===== src/rtl/switch_debouncer_if.sv =====
// Switch/button conditioning interface.
// Groups the raw board pins and the conditioned outputs of switch_debouncer.
// There is no valid/ready handshake on this bus: sw_raw/btn_raw are free-running
// asynchronous pins, sw_level/pause are levels, and sw_rise/sw_fall/sw_change/
// btn_press are single-cycle pulses that the consumer must sample every clock.
interface switch_debouncer_if #(
   parameter int WIDTH = 8
) ();
   logic [WIDTH-1:0] sw_raw;
   logic             btn_raw;
   logic [WIDTH-1:0] sw_level;
   logic [WIDTH-1:0] sw_rise;
   logic [WIDTH-1:0] sw_fall;
   logic             sw_change;
   logic             btn_press;
   logic             pause;

   // Board / stimulus side: drives the pins, watches the conditioned outputs.
   modport master (
      output sw_raw, btn_raw,
      input  sw_level, sw_rise, sw_fall, sw_change, btn_press, pause
   );

   // Debouncer side.
   modport slave (
      input  sw_raw, btn_raw,
      output sw_level, sw_rise, sw_fall, sw_change, btn_press, pause
   );
endinterface


===== src/rtl/switch_debouncer.sv =====
// switch_debouncer: synchronizes, debounces and edge-detects the slide switches
// and the pause button in the clk_orig domain.
// Optional feature macro: PAUSE_TOGGLE_EN
//   defined   -> pause is a register toggled by each btn_press
//   undefined -> pause is the debounced button level
module switch_debouncer #(
   parameter int WIDTH     = 8,
   parameter int DB_CYCLES = 1000000,
   parameter int CNT_W     = 20
) (
   input logic            clk,
   input logic            rst_n,
   switch_debouncer_if.slave bus
);

   // Channel WIDTH is the pause button; channels 0..WIDTH-1 are the switches.
   localparam int N = WIDTH + 1;
   localparam logic [CNT_W-1:0] DB_LAST = CNT_W'(DB_CYCLES - 1);

   logic [N-1:0] raw;
   logic [N-1:0] sync_s1;
   logic [N-1:0] sync_s2;
   logic [N-1:0] level;
   logic [N-1:0] accept;

   assign raw = {bus.btn_raw, bus.sw_raw};

   // Two-flop synchronizer for every raw pin; only sync_s2 feeds the debounce.
   always_ff @(posedge clk or negedge rst_n) begin
      if (!rst_n) begin
         sync_s1 <= '0;
         sync_s2 <= '0;
      end else begin
         sync_s1 <= raw;
         sync_s2 <= sync_s1;
      end
   end

   for (genvar i = 0; i < N; i++) begin : g_db
      logic [CNT_W-1:0] cnt_q;
      logic             level_q;
      logic             accept_q;

      // Per-channel debounce: count consecutive cycles that disagree with the
      // accepted level; on the last one adopt the new level and flag acceptance.
      always_ff @(posedge clk or negedge rst_n) begin
         if (!rst_n) begin
            cnt_q    <= '0;
            level_q  <= 1'b0;
            accept_q <= 1'b0;
         end else begin
            accept_q <= 1'b0;
            if (sync_s2[i] == level_q) begin
               cnt_q <= '0;
            end else if (cnt_q == DB_LAST) begin
               cnt_q    <= '0;
               level_q  <= sync_s2[i];
               accept_q <= 1'b1;
            end else begin
               cnt_q <= cnt_q + CNT_W'(1);
            end
         end
      end

      assign level[i]  = level_q;
      assign accept[i] = accept_q;
   end

   // The accept flag and the new level are registered on the same edge, so the
   // direction of the accepted change is simply the current level.
   assign bus.sw_level  = level[WIDTH-1:0];
   assign bus.sw_rise   = accept[WIDTH-1:0] & level[WIDTH-1:0];
   assign bus.sw_fall   = accept[WIDTH-1:0] & ~level[WIDTH-1:0];
   assign bus.sw_change = |accept[WIDTH-1:0];
   assign bus.btn_press = accept[WIDTH] & level[WIDTH];

`ifdef PAUSE_TOGGLE_EN
   logic pause_q;

   // Press = pause, press again = resume; visible the cycle after btn_press.
   always_ff @(posedge clk or negedge rst_n) begin
      if (!rst_n) begin
         pause_q <= 1'b0;
      end else if (bus.btn_press) begin
         pause_q <= ~pause_q;
      end
   end

   assign bus.pause = pause_q;
`else
   // Pause only while the button is held (debounced level).
   assign bus.pause = level[WIDTH];
`endif

endmodule


===== src/flat_wrapper.sv =====
// flat-port wrapper written by rule: the top's interface ports become plain ports
module switch_debouncer_flat 
#(
   parameter int WIDTH     = 8,
   parameter int DB_CYCLES = 1000000,
   parameter int CNT_W     = 20
)
  (clk, rst_n, bus_sw_raw, bus_btn_raw, bus_sw_level, bus_sw_rise, bus_sw_fall, bus_sw_change, bus_btn_press, bus_pause);
  switch_debouncer_if #(.WIDTH(WIDTH)) bus_i ();
  input logic clk;
  input logic rst_n;
  input wire logic [$bits(bus_i.sw_raw)-1:0] bus_sw_raw;
  input wire logic [$bits(bus_i.btn_raw)-1:0] bus_btn_raw;
  output wire logic [$bits(bus_i.sw_level)-1:0] bus_sw_level;
  output wire logic [$bits(bus_i.sw_rise)-1:0] bus_sw_rise;
  output wire logic [$bits(bus_i.sw_fall)-1:0] bus_sw_fall;
  output wire logic [$bits(bus_i.sw_change)-1:0] bus_sw_change;
  output wire logic [$bits(bus_i.btn_press)-1:0] bus_btn_press;
  output wire logic [$bits(bus_i.pause)-1:0] bus_pause;
  assign bus_i.sw_raw = bus_sw_raw;
  assign bus_i.btn_raw = bus_btn_raw;
  assign bus_sw_level = bus_i.sw_level;
  assign bus_sw_rise = bus_i.sw_rise;
  assign bus_sw_fall = bus_i.sw_fall;
  assign bus_sw_change = bus_i.sw_change;
  assign bus_btn_press = bus_i.btn_press;
  assign bus_pause = bus_i.pause;
  switch_debouncer #(.WIDTH(WIDTH), .DB_CYCLES(DB_CYCLES), .CNT_W(CNT_W)) u_core (.clk(clk), .rst_n(rst_n), .bus(bus_i));
endmodule

===== config.mk =====
export PLATFORM = ihp-sg13g2
export DESIGN_NAME = switch_debouncer_flat
export DESIGN_NICKNAME = d
export VERILOG_FILES = /design/src/rtl/switch_debouncer_if.sv /design/src/rtl/switch_debouncer.sv /design/src/flat_wrapper.sv
export SDC_FILE = /design/constraint.sdc
export NUM_CORES = 1
export LEC_CHECK = 0
export BUFFER_PORTS_ARGS = -buffer_cell sg13g2_buf_2
export CAP_MARGIN = 20
export CORE_UTILIZATION = 60
export CTS_CLUSTER_DIAMETER = 200
export DETAILED_ROUTE_END_ITERATION = 10
export GPL_TIMING_DRIVEN = 0
export PLACE_DENSITY = 0.92
export SLEW_MARGIN = 20
export SYNTH_ARGS = -nofsm -noshare
export SYNTH_HDL_FRONTEND = slang
export SYNTH_SLANG_ARGS = --single-unit

===== constraint.sdc =====
create_clock -name clk -period 1.8 [get_ports clk]
set_input_delay 0.36 -clock clk [delete_from_list [all_inputs] [get_ports clk]]
set_output_delay 0.36 -clock clk [all_outputs]
set_load 0.005 [all_outputs]

### Yosys cells after proc, flatten, opt, wreduce, memory -nomap -nowiden

Index checks and enable logic that the tools add are counted.

| storage, ports and cells | value |
|---|---|
| memories kept | 0 |
| register bits after elaboration | 216 |
| word-level logic and storage cells | 115 |
| bits of input ports | 11 |
| RAM bits | 0 |
| bits in latches | 0 |
| output and inout port bits | 27 |
| memory bits (read-only) | 0 |

| operators by class | value |
|---|---|
| multipliers | 0 |
| eq/ne operators | 18 |
| div/mod/pow operators | 0 |
| reduce and logical (&&, ||, !) cells | 10 |
| bitwise gates (word level) | 13 |
| mux-type cells | 36 |
| magnitude comparators | 0 |
| shift-type cells | 0 |
| $add $sub $neg | 9 |

Operators by type and width:

| cell | number |
|---|---|
| 20-bit 2-to-1 mux | 18 |
| 20-bit by 1-bit adder with 20-bit output (second input constant) | 9 |
| 20-bit == test (second input constant) | 9 |
| 1-bit 2-to-1 mux | 18 |
| 2-bit AND reduction | 9 |
| 8-bit bitwise AND | 2 |
| 1-bit == test | 9 |
| 1-bit inverter | 9 |
| 8-bit inverter | 1 |
| 8-bit OR reduction | 1 |
| 1-bit bitwise AND | 1 |

### Depth between registers and ports, before layout

| depth | value |
|---|---|
| word-level depth | 3 |
| mapped depth | 7 |
| depth with buffers taken out | 4 |

### Worst setup path before layout

OpenSTA, ideal clock, no wires.

| timing path | value |
|---|---|
| path kind | reg2reg |
| start point | register u_core.g_db[4].cnt_q[0] |
| end point | register u_core.g_db[4].cnt_q[18] |
| setup time | 0.139 ns |
| cell stages (with the launch flop) | 7 |
| arrival time | 1.107 ns |
| slack | 0.554 ns |
| required time | 1.661 ns |
| path through | dfrbpq_1 > buf_2 > nand4_1 > buf_4 > nor4_1 > mux2_1 > nor4_1 |

| on the way | value |
|---|---|
| word-level cells in the longest chain between the ends | 3 |
| elaborated cells on any way between the ends | 4 |
| those cells by class | add/sub: 1; eq/ne: 1; mux: 2 |

Ends and longest elaborated chain:

| what | line | text |
|---|---|---|
| from (decl) | switch_debouncer.sv:40 | `logic [CNT_W-1:0] cnt_q;` |
| from (signal assigned) | switch_debouncer.sv:60 | `cnt_q <= cnt_q + CNT_W'(1);` |
| 20-bit by 1-bit adder with 20-bit output / 20-bit == test (equally long branches) | switch_debouncer.sv:60, switch_debouncer.sv:55 |  |
| 20-bit 2-to-1 mux (*) | switch_debouncer.sv:55 | `end else if (cnt_q == DB_LAST) begin` |
| 20-bit 2-to-1 mux (*) | switch_debouncer.sv:53 | `if (sync_s2[i] == level_q) begin` |

Every way passes the cells marked *; elsewhere a longest branch is shown, timed or not.
A chain may end at the register's enable or synchronous reset.

### Worst setup path in the final report

Ends and elaborated chain as after synthesis.

==> reports/results.ini <==
[run_status]
status = finished, final reports clean

[sta]
slew_headroom = 0.8169
final.min_clock_period_ns = 1.649
drv_fanout = 0
skew_ns = 0.009217
slew_violations = 0
max_freq_ghz = 0.6065
hold_viol_final = 0
rsz0062_at_grt = no
min_period_over_period = 0.9160
worst_pin_slew_ns = 0.4591
setup_viol = 0

[layout]
drive_above_1_share = 0.07366
utilization = 0.6811
nNetsFinal = 1261
mostFrequentLayoutCells = 216 x dfrbpq_1, 138 x buf_1, 133 x nor2_1
final_common_cell = dfrbpq_1
fill_cells = 1367
area_growth_pct = 11.29
n_antenna_cell = 0

[worst_setup_path]
arrival_ns = 1.80
cp-end-kind = flip-flop
crit_family = simple AND/OR/NAND/NOR gates
start_kind = flip-flop
required_ns = 1.96
crit_chain = buf_2 -> nand4_1 -> buf_4 -> buf_1 -> nor4_1 -> mux2_1 -> nor4_1
crit_fanout = 8
crit_top_cell = nor4_1
max_stage_delay_ns = 0.43
slowest_stage = nor4_1
worst-path-buf-inv = 3
criticalPathCategory = flip-flop to flip-flop

[placed_design]
place.port_buffers = 37
hpwl_mm = 22.09
place_congestion = 0.4883

[floorplanning]
coreArea_mm2 = 0.03198
tapCellCount = 0
io_pins = 38
die_x_um = 215.6
dieHeight_um = 215.6
initial_core_util = 0.6120
die_area_mm2 = 0.04648
num_rows = 47

[cts]
clock_path_buffers = 3
cts-hold-fix-buffers = 0
root_buffer = buf_8
htree_levels = 2
clkSinkCount = 216
numCtsBuffers = 32
insertion_delay_ns = 0.30
cts_tree = done
clk_pin_slew_worst_paths_ns = 0.03
post-cts-setup-buffers = 0
ctsResizeCount = 0

[run]
cap_violations = 0

[power_and_ir_drop]
p_total_w = 0.01059
cellPowerDensity_mw_per_mm2 = 486.2
cellLeakagePower_nw = 780.8
ir_drop_v = 0.01408

[routing]
wl_metal4_mm = 1.110
top_layer = Metal5
first_pass_iters = 4
drtAntennaViolNets = 0
vias = 8342
wl_metal3_mm = 12.69
avgRoutedWirePerCell_um = 24.79
drc = 0
vias_per_cell = 6.679
drtIter0Drc = 467
totalWireLength_mm = 30.96
metal2Wirelength_mm = 17.15

[grt]
antenna_found_initial = 0
grt_pass1_vias = 8376
grt_usage = 0.08904
grt_pass1_wl_mm = 51.21
grt.overflow.total = 0
grt_max_degree = 9

[logic_synthesis]
synth_seq_area_share = 0.5407
syn_inst = 1112
synth.avg_cell_area_um2 = 17.60
yosys.area.top_type = dfrbpq_1
synth_top_area_frac = 0.5407
synth_warnings = 1
synth_cell_type_count = 30
synth-seq-cells = 216
syn_area_mm2 = 0.01957
yosys-top-cells-area = dfrbpq_1 54%, xnor2_1 7.3%, nor2_1 4.9%
syn_nets = 1123

[hold_path]
min_path_type = input port to flip-flop

## flip-flops by register name, summed over array words and instances, names as in the netlist
signal and cells:
u_core.g_db.cnt_q 180, u_core.g_db.accept_q 9, u_core.sync_s1 9, u_core.sync_s2 9
u_core.g_db.level_q 8, u_core.bus.pause 1
## cells by family (layout without fill, tap and decap cells)
kind of cell              count (synthesis)  after routing  share of synthesized area
muxes                                    12             12                    0.01113
and+or+nand+nor                         524            524                     0.2553
AOI/OAI and AO/OA                        86             86                    0.04608
DFF                                     216            216                     0.5407
buffers and inverters                   146            283                    0.05183
xor gates and xnor gates                128            128                    0.09494
## metrics by stage
step                setup slack, ns  cell area (um2)  std cells  hold WS (ns)  setup TNS (ns)
finish                       0.1513            21780       1249        0.1462               0
global route                0.05919            21780       1249        0.1084               0
CTS                          0.1745            21780       1249        0.1301               0
detailed placement          0.03906            20390       1216        0.1862               0
global placement             -1.355            19910       1149        0.1846         -280.46
floorplan                    0.5540            19570       1112        0.1836               0
## cell usage after synthesis
master and count:
a21o_1 2, a21oi_1 24, a221oi_1 21, and2_1 24, and3_1 14, and4_1 23, buf_1 71, buf_2 15
buf_4 2, buf_8 1, dfrbpq_1 216, inv_1 57, mux2_1 12, nand2_1 47, nand2b_1 14, nand3_1 39
nand3b_1 8, nand4_1 44, nor2_1 133, nor2_2 1, nor2b_1 16, nor3_1 58, nor4_1 52, nor4_2 3
o21ai_1 39, or2_1 12, or3_1 25, or4_1 11, xnor2_1 98, xor2_1 30
## where the power goes
group | switching, W | internal, W | total [W]
sequential | 0.0000386 | 0.00656 | 0.00660
clock | 0.00133 | 0.00245 | 0.00378
combinational | 0.000140 | 0.0000652 | 0.000206
## final timing paths
| kind | from | end | slack, ns | cells after the start |
|---|---|---|---|---|
| worst max-delay path | u_core.g_db[4].cnt_q[0] | u_core.g_db[4].cnt_q[18] | 0.15 | 7 |
| worst min-delay path | bus_sw_raw[6] | u_core.sync_s1[6] | 0.15 | 1 |
| worst max register to register | u_core.g_db[4].cnt_q[0] | u_core.g_db[4].cnt_q[18] | 0.15 | 7 |
| worst min register to register | u_core.sync_s1[0] | u_core.sync_s2[0] | 0.19 | 0 |
| max in group asynchronous | rst_n | u_core.g_db[8].cnt_q[3] | 0.38 | 6 |
| min in group asynchronous | rst_n | u_core.g_db[6].cnt_q[5] | 0.61 | 3 |
## worst reg2reg max path: stages (launching register included)
cell      delay (ns)
dfrbpq_1        0.17
buf_2           0.10
nand4_1         0.14
buf_4           0.13
buf_1           0.15
nor4_1          0.43
mux2_1          0.26
nor4_1          0.13
## routing by layer
layer	vias to the layer above	GRT usage
Metal1	4283	-
Metal2	3825	0.2364
Metal3	230	0.1291
Metal4	4	0.002094
Metal5	-	0
## final cells by class
type / count / area, um2 / share of cell area
Inverter: 57 / 310.3 / 0.01425
Sequential cell: 216 / 10580 / 0.4858
Timing Repair Buffer: 104 / 821.9 / 0.03774
Buffer: 89 / 704.0 / 0.03232
Clock buffer: 33 / 1388 / 0.06373
Multi-Input combinational cell: 750 / 7974 / 0.3661
Note: power is estimated with default switching activity, not from simulation.
